## src/rtl/blink_pkg.sv

```systemverilog
// blink_pkg: shared types and encodings for the LED blink sequencer.
//   state_e     - sequencer FSM states
//   MODE_*      - encodings of the 2-bit mode input
//   mode2state  - maps a mode value to the FSM state that serves it
package blink_pkg;

  typedef enum logic [1:0] {
    ST_IDLE  = 2'd0,
    ST_ALL   = 2'd1,
    ST_CHASE = 2'd2,
    ST_FILL  = 2'd3
  } state_e;

  localparam logic [1:0] MODE_ALL   = 2'd0;
  localparam logic [1:0] MODE_CHASE = 2'd1;
  localparam logic [1:0] MODE_FILL  = 2'd2;
  localparam logic [1:0] MODE_OFF   = 2'd3;

  function automatic state_e mode2state(input logic [1:0] m);
    case (m)
      MODE_ALL:   return ST_ALL;
      MODE_CHASE: return ST_CHASE;
      MODE_FILL:  return ST_FILL;
      default:    return ST_IDLE;
    endcase
  endfunction

endpackage

```

## src/rtl/toggle_channel.sv

```systemverilog
// toggle_channel: one programmable half-period LED toggler.
//   clk, rst_n   clock / async active-low reset
//   en_i         channel enable for the coming cycle (next-state view)
//   wr_valid_i   load wr_delay_i into the pending register
//   wr_delay_i   new delay value
//   led_o        registered LED output
//   pending_o    a delay write is waiting to be applied
module toggle_channel #(
  parameter int CNT_W         = 16,
  parameter int DEFAULT_DELAY = 5
) (
  input  logic             clk,
  input  logic             rst_n,
  input  logic             en_i,
  input  logic             wr_valid_i,
  input  logic [CNT_W-1:0] wr_delay_i,
  output logic             led_o,
  output logic             pending_o
);

  logic [CNT_W-1:0] cnt_q, dly_q, pdly_q;
  logic             pend_q, led_q, en_q;
  logic             active, hit;

  // Counting only happens while the channel was enabled last cycle and
  // stays enabled; the first enabled edge just parks the counter at phase 0
  // so the first rise lands delay+1 cycles after the enable edge.
  assign active = en_i & en_q;
  assign hit    = active & (cnt_q == dly_q);

  always_ff @(posedge clk or negedge rst_n) begin
    if (!rst_n) begin
      cnt_q  <= '0;
      dly_q  <= CNT_W'(DEFAULT_DELAY);
      pdly_q <= '0;
      pend_q <= 1'b0;
      led_q  <= 1'b0;
      en_q   <= 1'b0;
    end else begin
      en_q <= en_i;
      if (!active) begin
        cnt_q <= '0;
        led_q <= 1'b0;
      end else if (hit) begin
        cnt_q <= '0;
        led_q <= ~led_q;
      end else begin
        cnt_q <= cnt_q + 1'b1;
      end
      // A running channel takes the new delay at its toggle (the toggle
      // itself used the old one); an idle channel takes it right away.
      if (pend_q && (!active || hit)) begin
        dly_q  <= pdly_q;
        pend_q <= 1'b0;
      end else if (wr_valid_i) begin
        pdly_q <= wr_delay_i;
        pend_q <= 1'b1;
      end
    end
  end

  assign led_o     = led_q;
  assign pending_o = pend_q;

endmodule

```

## src/rtl/blink_sequencer.sv

```systemverilog
// blink_sequencer: sequences a bank of toggle channels in ALL / CHASE / FILL.
//   clk, rst_n   clock / async active-low reset
//   run          1 = sequencer active
//   mode         0=ALL 1=CHASE 2=FILL 3=OFF
//   cfg_valid/cfg_ready/cfg_ch/cfg_delay  delay-write handshake
//   led          registered channel outputs
//   step_idx     current sequencer step
//   busy         FSM not in IDLE
module blink_sequencer
  import blink_pkg::*;
#(
  parameter int NUM_CH        = 3,
  parameter int CNT_W         = 16,
  parameter int DWELL         = 1000,
  parameter int DEFAULT_DELAY = 5
) (
  input  logic                      clk,
  input  logic                      rst_n,
  input  logic                      run,
  input  logic [1:0]                mode,
  input  logic                      cfg_valid,
  output logic                      cfg_ready,
  input  logic [$clog2(NUM_CH)-1:0] cfg_ch,
  input  logic [CNT_W-1:0]          cfg_delay,
  output logic [NUM_CH-1:0]         led,
  output logic [$clog2(NUM_CH)-1:0] step_idx,
  output logic                      busy
);

  localparam int CH_W = $clog2(NUM_CH);
  localparam int DW_W = $clog2(DWELL);

  state_e            state_q, state_d;
  logic [CH_W-1:0]   step_q, step_d;
  logic [DW_W-1:0]   dwell_q, dwell_d;
  logic              go_idle, accept;
  state_e            want;
  logic [NUM_CH-1:0] en_d, wr_vld, pend;

  assign go_idle = !run || (mode == MODE_OFF);
  assign want    = mode2state(mode);

  always_comb begin
    state_d = state_q;
    step_d  = step_q;
    dwell_d = dwell_q;
    if (go_idle) begin
      state_d = ST_IDLE;
      step_d  = '0;
      dwell_d = '0;
    end else begin
      case (state_q)
        ST_IDLE, ST_ALL: begin
          if (want != state_q) begin
            state_d = want;
            step_d  = '0;
            dwell_d = '0;
          end
        end
        default: begin
          // CHASE/FILL only react to mode at the dwell boundary
          if (dwell_q == DW_W'(DWELL - 1)) begin
            dwell_d = '0;
            if (want != state_q) begin
              state_d = want;
              step_d  = '0;
            end else begin
              step_d = (step_q == CH_W'(NUM_CH - 1)) ? '0 : step_q + 1'b1;
            end
          end else begin
            dwell_d = dwell_q + 1'b1;
          end
        end
      endcase
    end
  end

  // Enables come from the next state so channel leds update on the same
  // edge as the FSM (e.g. FILL wrap clears leds 1.. in that very cycle).
  always_comb begin
    en_d = '0;
    for (int i = 0; i < NUM_CH; i++) begin
      case (state_d)
        ST_ALL:   en_d[i] = 1'b1;
        ST_CHASE: en_d[i] = (step_d == CH_W'(i));
        ST_FILL:  en_d[i] = (CH_W'(i) <= step_d);
        default:  en_d[i] = 1'b0;
      endcase
    end
  end

  always_ff @(posedge clk or negedge rst_n) begin
    if (!rst_n) begin
      state_q <= ST_IDLE;
      step_q  <= '0;
      dwell_q <= '0;
    end else begin
      state_q <= state_d;
      step_q  <= step_d;
      dwell_q <= dwell_d;
    end
  end

  // Out-of-range targets are accepted but match no channel.
  assign accept    = cfg_valid & cfg_ready;
  assign cfg_ready = ~|pend;

  for (genvar g = 0; g < NUM_CH; g++) begin : g_ch
    assign wr_vld[g] = accept && (cfg_ch == CH_W'(g));
    toggle_channel #(
      .CNT_W         (CNT_W),
      .DEFAULT_DELAY (DEFAULT_DELAY)
    ) u_ch (
      .clk        (clk),
      .rst_n      (rst_n),
      .en_i       (en_d[g]),
      .wr_valid_i (wr_vld[g]),
      .wr_delay_i (cfg_delay),
      .led_o      (led[g]),
      .pending_o  (pend[g])
    );
  end

  assign step_idx = step_q;
  assign busy     = (state_q != ST_IDLE);

endmodule

```

## config.mk

```make
export PLATFORM = ihp-sg13g2
export DESIGN_NAME = blink_sequencer
export DESIGN_NICKNAME = d
export VERILOG_FILES = /design/src/rtl/blink_pkg.sv /design/src/rtl/toggle_channel.sv /design/src/rtl/blink_sequencer.sv
export SDC_FILE = /design/constraint.sdc
export NUM_CORES = 1
export LEC_CHECK = 0
export ABC_AREA = 1
export BUFFER_PORTS_ARGS = -buffer_cell sg13g2_buf_4
export CORE_MARGIN = 35
export CORE_UTILIZATION = 30
export DETAILED_ROUTE_END_ITERATION = 7
export PLACE_DENSITY = 0.43
export SETUP_SLACK_MARGIN = 0.05
export SYNTH_ARGS = -nofsm -noshare
export SYNTH_HDL_FRONTEND = slang
export SYNTH_HIERARCHICAL = 1
export SYNTH_SLANG_ARGS = --single-unit
```

## constraint.sdc

```tcl
create_clock -name clk -period 3.2 [get_ports clk]
set_input_delay 0.48 -clock clk [delete_from_list [all_inputs] [get_ports clk]]
set_output_delay 0.48 -clock clk [all_outputs]
set_load 0.02 [all_outputs]
```

==> summary.txt, run 1 <==
result of the run -> finished with violations
violations in the final reports -> max-fanout violations
grt Metal2 use -> 9.61%
Worst Setup Slack, final -> 871 ps
total clock buffers created by CTS -> 49
Final Slew Violations -> 0
maximum number of pins on one net before global-route repair -> 17
sum of negative setup slack -> 0 ps
pin slew with the least headroom to its limit -> 304 ps
commonest cells in the netlist -> dfrbpq_1, inv_1, nor2_1
Fin. Hold Viols -> 0
buffer levels on the longest clock path -> 3
most instantiated library cell after synthesis -> dfrbpq_1
mean instance size in the synthesized netlist -> 16.4 um2
vertical die dimension -> 284 um
number of tap cells added at floorplan -> 0
maximum net fanout on the critical path -> 8
port buffer count -> 30
minimum setup slack after placement -> 544 ps
TritonRoute pass-1 iters -> 4
cell count after synthesis -> 840
fraction of layout cells with a size suffix above 1 -> 12.7%
number of DRC markers after the initial detailed-route iteration -> 230
Post-synth top flop -> dfrbpq_1
cell taking the most area after synthesis -> dfrbpq_1
number of max-fanout violations in the final report -> 1
Root Driver -> buf_8
dominant cells by area after synthesis -> dfrbpq_1, nor2_1, inv_1
IR Drop Worst-Case VDD -> 5.32 mV
total global routing overflow -> 0
clock skew after layout -> 6.54 ps
count of max-cap constraint violations -> 0
combined area of all synthesized cells -> 0.0137 mm2
Floorplan Core Area -> 0.0444 mm2
endpoint class of the critical path -> flop
area added between synthesis and finish -> 16.5%
Syn Nets -> 864
internal reg-to-reg setup slack -> 870 ps
worst hold path type -> flop to flop
Metal3 global-route usage -> 7.72%
total via count in the routed design -> 5622
routability-driven placement congestion ratio -> 0.474
post-route DRC violation count -> 0
routing usage on Metal4 -> 0%
unrepaired setup endpoints after global routing -> false
Total Wirelength -> 25.6 mm
standby leakage power -> 1850 nW
worst flop-to-flop path endpoint -> g_ch[0].u_ch/pdly_q[2]$_DFFE_PN0P_
arrival time of the worst setup path -> 2570 ps
Crit path required time -> 3450 ps
fraction of post-synthesis cell area in the top cell type by area -> 59.6%
Worst Reg-to-Reg Cells -> 18
Hold Crit Start -> g_ch[2].u_ch/pdly_q[0]$_DFFE_PN0P_
total I/O pin count -> 31
number of library cell types mapped by synthesis -> 24
kind of start point of the critical path -> flop
number of endpoints failing setup at the final stage -> 0
Horiz. Die Dim -> 284 um
worst flop-to-flop path startpoint -> state_q[1]$_DFF_PN0_
normalized max-slew margin -> 87.9%
number of cells in the design after placement -> 910
number of nets in the layout -> 985
minimum hold slack -> 260 ps
count of non-filler cells in the finished layout -> 966
Ys Warns -> 6
overall global routing resource usage -> 4.29%
antenna violations before repair -> 0
TritonCTS Sinks -> 167
worst min-delay path endpoint -> g_ch[2].u_ch/dly_q[0]$_DFFE_PN1P_
share of the yosys chip area belonging to registers -> 59.6%
CTS tree -> built
Core Rows -> 55
Power Dens Cells -> 435 mW/mm2
final critical-path share of the clock period -> 72.8%
wire length of the first global-routing pass -> 40.1 mm
global-route layer with the greatest usage -> Metal2
Core Util, Final -> 36.0%
antenna-violating nets left -> 0
number of resized instances in the post-cts repair step -> 0
Die Outline Area -> 0.0806 mm2
timing-limited maximum frequency -> 0.429 GHz
number of inserted diodes -> 0
quantity of hold-fixing buffers added after cts -> 0
placed wire-length estimate -> 19.8 mm
final period demand of the worst path -> 2330 ps
Via density -> 5.82
number of H-tree branching levels -> 5
count of cells along the worst hold path -> 1
path type of the worst setup path -> flop to flop
vias in the first global route -> 6085
count of buffers added by post-CTS timing repair for setup -> 0
initial standard-cell utilization of the core -> 30.9%
post-CTS clock slew at the launch and capture registers of the worst setup and hold paths -> 30 ps
post-synthesis sequential element count -> 167
post-detailed-route wirelength per cell -> 26.5 um
insertion delay to the later sink of the worst-skew pair -> 380 ps
[cells by family (layout without fill, tap and decap cells)]
family	after synthesis	count (layout)	share of synthesized area [%]
and+or+nand+nor	347	347	21.5
DFF	167	167	59.6
buffers and inverters	162	288	6.75
AOI/OAI and AO/OA	138	138	9.47
xor gates and xnor gates	26	26	2.75
[flip-flops by register name (all words and copies together), names as in the netlist]
register	count
dwell_q	10
g_ch.u_ch/cnt_q	48
g_ch.u_ch/dly_q	48
g_ch.u_ch/en_q	3
g_ch.u_ch/led_o	3
g_ch.u_ch/pdly_q	48
g_ch.u_ch/pending_o	3
state_q	2
step_idx	2
[critical path, stage by stage, from the launching register on]
cell and delay [ps]:
dfrbpq_1 240, xor2_1 130, nand2_1 90, nand3_1 50
buf_1 160, nand2_2 120, nand2_2 50, nand2_2 60
inv_2 30, nand2_1 50, nand2_1 90, nand2_1 90
nor2_1 260, nor2_2 100, nor2_1 200, buf_1 170
buf_1 180, nand2_1 80, o21ai_1 40
[stage by stage]
| stage | cell area [um2] | power, mW |
|---|---|---|
| 2_1_floorplan | 13700 | 4.46 |
| 6_report | 16000 | 6.95 |
| 5_1_grt | 16000 | 7.28 |
| 3_3_place_gp | 14500 | 4.82 |
| 3_5_place_dp | 14500 | 4.81 |
| 4_1_cts | 16000 | 7.01 |
[cell type report]
cell class,instances,area (um2)
clock buffer,49,1500
inverter,141,775
multi-input combinational,511,4630
timing repair buffer,91,880
clock inverter,7,38.1
sequential,167,8180
fill,2857,28400
[how the worst max path moves through the flow]
stage	from	endpoint	slack, ps	cells past startpoint
after CTS	state_q[1]$_DFF_PN0_	g_ch[0].u_ch/dly_q[2]$_DFFE_PN1P_	840	19
after global placement	mode[1]	g_ch[0].u_ch/dly_q[3]$_DFFE_PN0P_	620	20
after detailed placement	mode[0]	g_ch[0].u_ch/dly_q[3]$_DFFE_PN0P_	540	18
after floorplan	mode[0]	g_ch[1].u_ch/pdly_q[11]$_DFFE_PN0P_	1190	16
final	state_q[1]$_DFF_PN0_	g_ch[0].u_ch/pdly_q[2]$_DFFE_PN0P_	870	18
after global routing	dwell_q[0]$_DFFE_PN0P_	g_ch[0].u_ch/dly_q[4]$_DFFE_PN0P_	520	18
[power by group]
group | internal, mW | switching (mW)
Sequential | 3.68 | 0.219
Combinational | 0.362 | 0.511
Clock | 1.49 | 0.689
Total | 5.53 | 1.42
[routing by layer]
metal   wire length [um]  share of wire [%]
Metal5                 0                  0
Metal4                79               0.31
Metal3             12600                 49
Metal2             13000                 51
[cells in the final DEF (no fill, tap or decap)]
master    netlist  routed
buf_4           0      30
inv_1         137     144
nand2_1       102     102
buf_2           0       1
buf_1          21      60
nor2b_2         5       5
nor4_1          3       3
buf_16          0      16
and2_1          1       1
nor2_1        110     110
nand3_1        11      11
a21o_1          3       3
nand4_1        19      19
inv_2           4       4
nor2_2          6       6
a21oi_1        40      40
nand2b_2        1       1
o21ai_1        74      74
nor3_1         53      53
nor2b_1         7       7
buf_8           0      33
dfrbpq_1      167     167
nor3_2         10      10
nand2_2        17      17
and3_1          2       2
xnor2_1        22      22
a22oi_1        21      21
xor2_1          4       4
Note: power is estimated with default switching activity, not from simulation.
==> run 2: changes to the inputs <==
--- a/config.mk
+++ b/config.mk
@@ -5,12 +5,12 @@
 export SDC_FILE = /design/constraint.sdc
 export NUM_CORES = 1
 export LEC_CHECK = 0
-export ABC_AREA = 1
+export ABC_AREA = 0
 export BUFFER_PORTS_ARGS = -buffer_cell sg13g2_buf_4
 export CORE_MARGIN = 35
 export CORE_UTILIZATION = 30
 export DETAILED_ROUTE_END_ITERATION = 7
-export PLACE_DENSITY = 0.43
+export PLACE_DENSITY = 0.44
 export SETUP_SLACK_MARGIN = 0.05
 export SYNTH_ARGS = -nofsm -noshare
 export SYNTH_HDL_FRONTEND = slang
==> constraint.sdc (replaced) <==
create_clock -name clk -period 2.1 [get_ports clk]
set_input_delay 0.315 -clock clk [delete_from_list [all_inputs] [get_ports clk]]
set_output_delay 0.315 -clock clk [all_outputs]
set_load 0.02 [all_outputs]
==> run 2 against run 1 <==
  * The run still ends with max-fanout violations unresolved
  * Sequential cell count unchanged
  * Final cell count decreased by 2.8%
  * Critical path depth decreased by 6
  * Setup slack got worse by 670 ps
  * Register-to-register slack got worse by 670 ps
  * Utilization decreased by 0.57 points
  * Largest power group unchanged
==> summary.txt, run 2 <==
cell count after synthesis -> 801 (-4.6%)
Syn Nets -> 825 (-4.5%)
total via count in the routed design -> 5774 (+2.7%)
Crit path required time -> 2350 ps (-1100 ps)
relative contribution of sequential cells to total power -> 56.0% (about the same)
arrival time of the worst setup path -> 2150 ps (-420 ps)
Via density -> 6.15 (+5.7%)
internal reg-to-reg setup slack -> 200 ps (-670 ps)
overall global routing resource usage -> 4.17% (-0.13 points)
Final Slew Violations -> 0 (unchanged)
number of tap cells added at floorplan -> 0 (unchanged)
number of filler instances in the final layout -> 3095 (+8.3%)
normalized max-slew margin -> 85.6% (-2.2 points)
standby leakage power -> 2060 nW (+11%)
path type of the worst setup path -> flop to flop
worst flop-to-flop path startpoint -> dwell_q[1]$_DFFE_PN0P_
crit path cell chain -> nand3_1 -> or3_1 -> nor4_1 -> buf_2 -> a22oi_1 -> a221oi_1 -> buf_1 -> and3_2 -> buf_4 -> nand2_1 -> o21ai_1 -> a21o_1
largest registers in the final layout -> g_ch.u_ch/cnt_q: 48 flops, g_ch.u_ch/dly_q: 48 flops, g_ch.u_ch/pdly_q: 48 flops
antenna violations before repair -> 0 (unchanged)
Worst Reg-to-Reg Cells -> 12 (-6)
commonest cells in the netlist -> dfrbpq_1, nand2_1, nor2_1
Clk pwr share -> 33.7% (+2.4 points)
final period demand of the worst path -> 1900 ps (-425 ps)
IR Drop Worst-Case VDD -> 10.7 mV (+100%)
post-route DRC violation count -> 0 (unchanged)
mean instance size in the synthesized netlist -> 18.6 um2 (+14%)
number of library cell types mapped by synthesis -> 32 (+33%)
Horiz. Die Dim -> 293 um (+3.2%)
post-synthesis sequential element count -> 167 (unchanged)
pin slew with the least headroom to its limit -> 360 ps (+56.2 ps)
number of endpoints failing setup at the final stage -> 0 (unchanged)
endpoint class of the critical path -> flop
Ys Warns -> 6 (unchanged)
Post-synth top flop -> dfrbpq_1
insertion delay to the later sink of the worst-skew pair -> 370 ps (about the same)
total clock buffers created by CTS -> 49 (unchanged)
port buffer count -> 30 (unchanged)
Core Rows -> 58 (+5.5%)
CP max-delay cell -> dfrbpq_1
wire length of the first global-routing pass -> 41.6 mm (+3.6%)
total internal power -> 8.08 mW (+46%)
unrepaired setup endpoints after global routing -> true
most instantiated library cell after synthesis -> dfrbpq_1
final non-filler cell area -> 0.0173 mm2 (+8.2%)
fraction of post-synthesis cell area in the top cell type by area -> 54.8% (-4.7 points)
portion of total power attributed to combinational logic -> 10.3% (-2.3 points)
sum of negative setup slack -> 0 ps (unchanged)
cell taking the most area after synthesis -> dfrbpq_1
dominant cells by area after synthesis -> dfrbpq_1, xnor2_1, nand2_1
quantity of hold-fixing buffers added after cts -> 0 (unchanged)
Floorplan Core Area -> 0.0488 mm2 (+10%)
placed wire-length estimate -> 20.3 mm (+2.4%)
buffer levels on the longest clock path -> 3 (unchanged)
fraction of layout cells with a size suffix above 1 -> 12.0% (-0.70 points)
commonest cells after routing, fill and taps aside -> dfrbpq_1, nand2_1, nor2_1, o21ai_1, xnor2_1
Total Power Consumption -> 9.85 mW (+42%)
vertical die dimension -> 293 um (+3.2%)
post-detailed-route wirelength per cell -> 28.3 um (+7.0%)
Power Dens Cells -> 569 mW/mm2 (+31%)
share of the yosys chip area belonging to registers -> 54.8% (-4.7 points)
area added between synthesis and finish -> 16.1%
delay contributed by the slowest stage of the critical path -> 220 ps (-40 ps)
maximum number of pins on one net before global-route repair -> 17 (unchanged)
Total Wirelength -> 26.6 mm (+4.0%)
count of max-cap constraint violations -> 0 (unchanged)
number of DRC markers after the initial detailed-route iteration -> 175 (-24%)
commonest non-fill, non-tap cell in the layout -> dfrbpq_1
clock skew after layout -> 4.30 ps (-2.24 ps)
post-CTS clock slew at the launch and capture registers of the worst setup and hold paths -> 30 ps (about the same)
placed cell areas -> 0.0157 mm2 (+8.6%)
initial standard-cell utilization of the core -> 30.6% (-0.37 points)
number of max-fanout violations in the final report -> 1 (unchanged)
vias in the first global route -> 6209 (+2.0%)
timing-limited maximum frequency -> 0.525 GHz (+22%)
violations in the final reports -> max-fanout violations
antenna-violating nets left -> 0 (unchanged)
minimum hold slack -> 172 ps (-87.7 ps)
total global routing overflow -> 0 (unchanged)
number of inserted diodes -> 0 (unchanged)
TritonCTS Sinks -> 167 (unchanged)
maximum net fanout on the critical path -> 8 (unchanged)
number of nets in the layout -> 958 (-2.7%)
routability-driven placement congestion ratio -> 0.455 (-3.9%)
Die Outline Area -> 0.0859 mm2 (+6.5%)
number of H-tree branching levels -> 5 (unchanged)
kind of start point of the critical path -> flop
worst flop-to-flop path endpoint -> g_ch[2].u_ch/pdly_q[7]$_DFFE_PN0P_
combined area of all synthesized cells -> 0.0149 mm2 (+8.7%)
switch share -> 17.9% (-2.5 points)
net switching power of the design -> 1.77 mW (+24%)
total I/O pin count -> 31 (unchanged)
CTS tree -> built
Fin. Hold Viols -> 0 (unchanged)
TritonRoute pass-1 iters -> 4 (unchanged)
worst hold path type -> input port to asynchronous set/reset pin
final critical-path share of the clock period -> 90.6% (+18 points)
Root Driver -> buf_8
result of the run -> finished with violations
[run 2: changes by cell type in the layout (fill, tap and decap cells not counted), moves of 24 or more]
| cell | delta |
|---|---|
| a21oi_1 | -37 |
| nor3_1 | -41 |
| mux2_1 | +49 |
| inv_1 | -109 |
| a21o_1 | +49 |
| nor2_1 | -40 |
| xor2_1 | +31 |
| nand2_1 | +24 |
| xnor2_1 | +45 |
[run 2: stage by stage]
step / utilization [%] / cells / setup WS, ps
2_1_floorplan: - / 801 / 225
3_3_place_gp: 32.2 / 877 / 66.0
3_5_place_dp: 32.2 / 877 / 59.5
4_1_cts: 35.3 / 933 / 51.3
5_1_grt: 35.5 / 939 / 32.4
6_report: 35.5 / 939 / 196
[run 2: worst max-delay path by stage]
stage	startpoint	end	slack, ps	cells after the start
final	dwell_q[1]$_DFFE_PN0P_	g_ch[2].u_ch/pdly_q[7]$_DFFE_PN0P_	200	12
after global routing	dwell_q[1]$_DFFE_PN0P_	g_ch[2].u_ch/pdly_q[9]$_DFFE_PN0P_	30	12
after CTS	dwell_q[1]$_DFFE_PN0P_	g_ch[0].u_ch/dly_q[0]$_DFFE_PN1P_	50	11
after detailed placement	dwell_q[2]$_DFFE_PN0P_	g_ch[0].u_ch/dly_q[11]$_DFFE_PN0P_	60	11
after global placement	dwell_q[2]$_DFFE_PN0P_	g_ch[0].u_ch/dly_q[2]$_DFFE_PN1P_	70	11
after floorplan	dwell_q[6]$_DFFE_PN0P_	g_ch[2].u_ch/pdly_q[5]$_DFFE_PN0P_	230	11
[run 2: cells by family (layout without fill, tap and decap cells)]
family	after synthesis	after routing	synth area share, %
AO/OA/AOI/OAI	127	127	9.08
XOR/XNOR	102	102	9.92
buffers and inverters	58	196	3.06
flip-flops	167	167	54.8
multiplexers	50	50	6.09
AND/OR/NAND/NOR	297	297	17.0
[run 2: per-layer routing]
layer | wire [um] | global-route usage, % | vias up
Metal4 | 981 | 0.0991 | 0
Metal3 | 11200 | 6.38 | 81
Metal2 | 14400 | 10.6 | 2580
Metal1 | - | - | 3113
Metal5 | 0 | 0 | -
[run 2: cell type report]
cell class              count  area (um2)  share of cell area (%)
inverters                  28         152                   0.880
clock buffers              49        1500                    8.68
clock inverters             7        38.1                   0.220
repair buffers            112        1160                    6.67
flip-flops and latches    167        8180                    47.2
multi-input cells         576        6290                    36.3
[run 2: timing repair]
| action | CTS | global route |
|---|---|---|
| resized for setup | 0 | 10 |
| setup buffers | 0 | 6 |
| setup endpoints to repair | 0 | 118 |
| hold endpoints to repair | 0 | 0 |
[run 2: power groups by stage]
stage | Clock (mW) | Sequential [mW] | Combinational (mW)
floorplan | 0 | 5.46 | 0.762
global placement | 0 | 5.57 | 1.01
detailed placement | 0 | 5.56 | 1.01
CTS | 3.38 | 5.53 | 1.02
global route | 3.53 | 5.59 | 1.12
finish | 3.32 | 5.51 | 1.02
[run 2: critical path, delay by kind of cell (launching register included)]
family / cells / cell delay, ps
flops: 1 / 220
buf+inv: 3 / 380
simple gates: 5 / 700
compound gates: 4 / 490
==> run 3: changes to the inputs <==
--- a/config.mk
+++ b/config.mk
@@ -10,7 +10,7 @@
 export CORE_MARGIN = 35
 export CORE_UTILIZATION = 30
 export DETAILED_ROUTE_END_ITERATION = 7
-export PLACE_DENSITY = 0.44
+export PLACE_DENSITY_LB_ADDON = 0.2
 export SETUP_SLACK_MARGIN = 0.05
 export SYNTH_ARGS = -nofsm -noshare
 export SYNTH_HDL_FRONTEND = slang
==> run 3 against run 2 <==
  * The flow still finishes with violations (max-fanout violations)
  * Clock skew is 8.6 ps higher
  * Via count stayed put
  * Count of clock-buffer cells in the layout did not move
  * Die area stayed put
  * Highest routed layer unchanged
==> summary.txt, run 3 (synthesized netlist as in run 2, its figures left out) <==
result of the run -> finished with violations
fraction of layout cells with a size suffix above 1 -> 12.4% (+0.35 points)
total I/O pin count -> 31 (unchanged)
antenna-violating nets left -> 0 (unchanged)
initial standard-cell utilization of the core -> 30.6% (unchanged)
Via density -> 6.06 (-1.5%)
total via count in the routed design -> 5774 (unchanged)
Floorplan Core Area -> 0.0488 mm2 (unchanged)
post-route DRC violation count -> 0 (unchanged)
grt Metal2 use -> 10.4% (-0.26 points)
number of nets in the layout -> 972 (+1.5%)
port buffer count -> 30 (unchanged)
Die Outline Area -> 0.0859 mm2 (unchanged)
number of endpoints failing setup at the final stage -> 0 (unchanged)
CP delay by family, top -> simple AND/OR/NAND/NOR gates
TritonRoute pass-1 iters -> 4 (unchanged)
TritonCTS Sinks -> 167 (unchanged)
arrival time of the worst setup path -> 2220 ps (+70 ps)
antenna violations before repair -> 0 (unchanged)
commonest non-fill, non-tap cell in the layout -> dfrbpq_1
Crit path required time -> 2360 ps (about the same)
CTS tree -> built
maximum number of pins on one net before global-route repair -> 17 (unchanged)
vias in the first global route -> 6027 (-2.9%)
crit path cell chain -> nand3_1 -> or3_1 -> nor4_2 -> buf_2 -> a221oi_1 -> mux2_1 -> and3_1 -> buf_2 -> nand2_1 -> o21ai_1 -> a21o_1
Power Dens Cells -> 564 mW/mm2 (-0.78%)
number of H-tree branching levels -> 5 (unchanged)
largest registers in the final layout -> g_ch.u_ch/cnt_q: 48 flops, g_ch.u_ch/dly_q: 48 flops, g_ch.u_ch/pdly_q: 48 flops
Metal3 global-route usage -> 6.19% (-0.19 points)
Core Rows -> 58 (unchanged)
endpoint class of the critical path -> flop
post-CTS clock slew at the launch and capture registers of the worst setup and hold paths -> 30 ps (about the same)
overall global routing resource usage -> 4.04% (-0.12 points)
normalized max-slew margin -> 84.4% (-1.3 points)
post-detailed-route wirelength per cell -> 27.3 um (-3.5%)
Final Slew Violations -> 0 (unchanged)
kind of start point of the critical path -> flop
Total Wirelength -> 26.0 mm (-2.1%)
maximum net fanout on the critical path -> 8 (unchanged)
unrepaired setup endpoints after global routing -> true
number of filler instances in the final layout -> 3084 (-0.36%)
Horiz. Die Dim -> 293 um (unchanged)
number of tap cells added at floorplan -> 0 (unchanged)
routing usage on Metal4 -> 0.0545% (-0.045 points)
violations in the final reports -> max-fanout violations
minimum hold slack -> 161 ps (-11.2 ps)
insertion delay to the later sink of the worst-skew pair -> 380 ps (about the same)
sum of negative setup slack -> 0 ps (unchanged)
timing-limited maximum frequency -> 0.509 GHz (-3.2%)
final critical-path share of the clock period -> 93.6% (+3.0 points)
number of max-fanout violations in the final report -> 1 (unchanged)
pin slew with the least headroom to its limit -> 392 ps (+31.7 ps)
cell seen most often among critical-path stages -> buf_2
Fin. Hold Viols -> 0 (unchanged)
final period demand of the worst path -> 1970 ps (+62.0 ps)
CP max-delay cell -> and3_1
path type of the worst setup path -> flop to flop
clock skew after layout -> 12.9 ps (+8.55 ps)
routability-driven placement congestion ratio -> 0.459 (+0.79%)
count of max-cap constraint violations -> 0 (unchanged)
standby leakage power -> 2060 nW (-0.24%)
worst hold path type -> input port to asynchronous set/reset pin
CP Buf/Inv Count -> 2 (-1)
Root Driver -> buf_8
Total Power Consumption -> 9.85 mW (about the same)
total global routing overflow -> 0 (unchanged)
area added between synthesis and finish -> 17.0%
placed wire-length estimate -> 19.9 mm (-1.7%)
IR Drop Worst-Case VDD -> 5.39 mV (-50%)
total clock buffers created by CTS -> 49 (unchanged)
buffer levels on the longest clock path -> 3 (unchanged)
vertical die dimension -> 293 um (unchanged)
wire length of the first global-routing pass -> 40.5 mm (-2.5%)
global-route layer with the greatest usage -> Metal2
commonest cells after routing, fill and taps aside -> dfrbpq_1, nand2_1, buf_1, nor2_1, o21ai_1
number of DRC markers after the initial detailed-route iteration -> 217 (+24%)
number of inserted diodes -> 0 (unchanged)
delay contributed by the slowest stage of the critical path -> 230 ps (about the same)
run 3: where the power goes:
group          switching [mW]  internal [mW]
registers               0.272           5.24
clock network            1.04           2.27
logic                   0.448          0.576
total                    1.76           8.08
run 3: worst register-to-register path, delay by kind of cell, from the launching register on:
kind | cells | stage delay, ps
multiplexers | 1 | 200
AO/OA/AOI/OAI | 3 | 280
flip-flops | 1 | 220
buffers and inverters | 2 | 290
AND/OR/NAND/NOR | 5 | 860
run 3: stage by stage:
step,cell area (um2),worst slack (ps),utilization [%],cells
after floorplan,14900,225,-,801
after global placement,15800,90.7,32.3,883
after detailed placement,15800,53.6,32.3,883
after CTS,17300,65.4,35.5,941
after global routing,17500,4.38,35.7,953
final,17500,134,35.7,953
run 3: worst paths after layout:
kind                                                     from                                  end  slack (ps)  cells past startpoint
max                                    dwell_q[1]$_DFFE_PN0P_   g_ch[1].u_ch/pdly_q[9]$_DFFE_PN0P_         130                     11
min                                                     rst_n               dwell_q[1]$_DFFE_PN0P_         160                      1
max reg2reg                            dwell_q[1]$_DFFE_PN0P_   g_ch[1].u_ch/pdly_q[9]$_DFFE_PN0P_         130                     11
min reg2reg                g_ch[1].u_ch/pdly_q[7]$_DFFE_PN0P_   g_ch[1].u_ch/pdly_q[7]$_DFFE_PN0P_         310                      1
max in group asynchronous                               rst_n  g_ch[1].u_ch/pdly_q[13]$_DFFE_PN0P_        1300                      4
min in group clk                                          run          g_ch[2].u_ch/en_q$_DFF_PN0_         210                      4
run 3: what timing repair did:
action,in CTS,in global routing
endpoints found under the setup margin,11,102
endpoints found under the hold margin,0,0
pin swaps,2,9
gates resized for setup,0,13
hold buffers,0,0
setup buffers,2,12
run 3: per-layer routing:
layer | vias up | wire [um]
Metal2 | 2571 | 15100
Metal3 | 50 | 10500
Metal4 | 0 | 485
Metal5 | - | 0
Metal1 | 3153 | -
run 3: cell type report:
type                       instances  area, um2  area share (%)
clock buffer                      49       1500            8.62
clock inverter                     7       38.1           0.218
inverter                          28        152           0.873
multi-input combinational        576       6300            36.1
sequential                       167       8190            46.9
timing repair buffer             126       1270            7.30
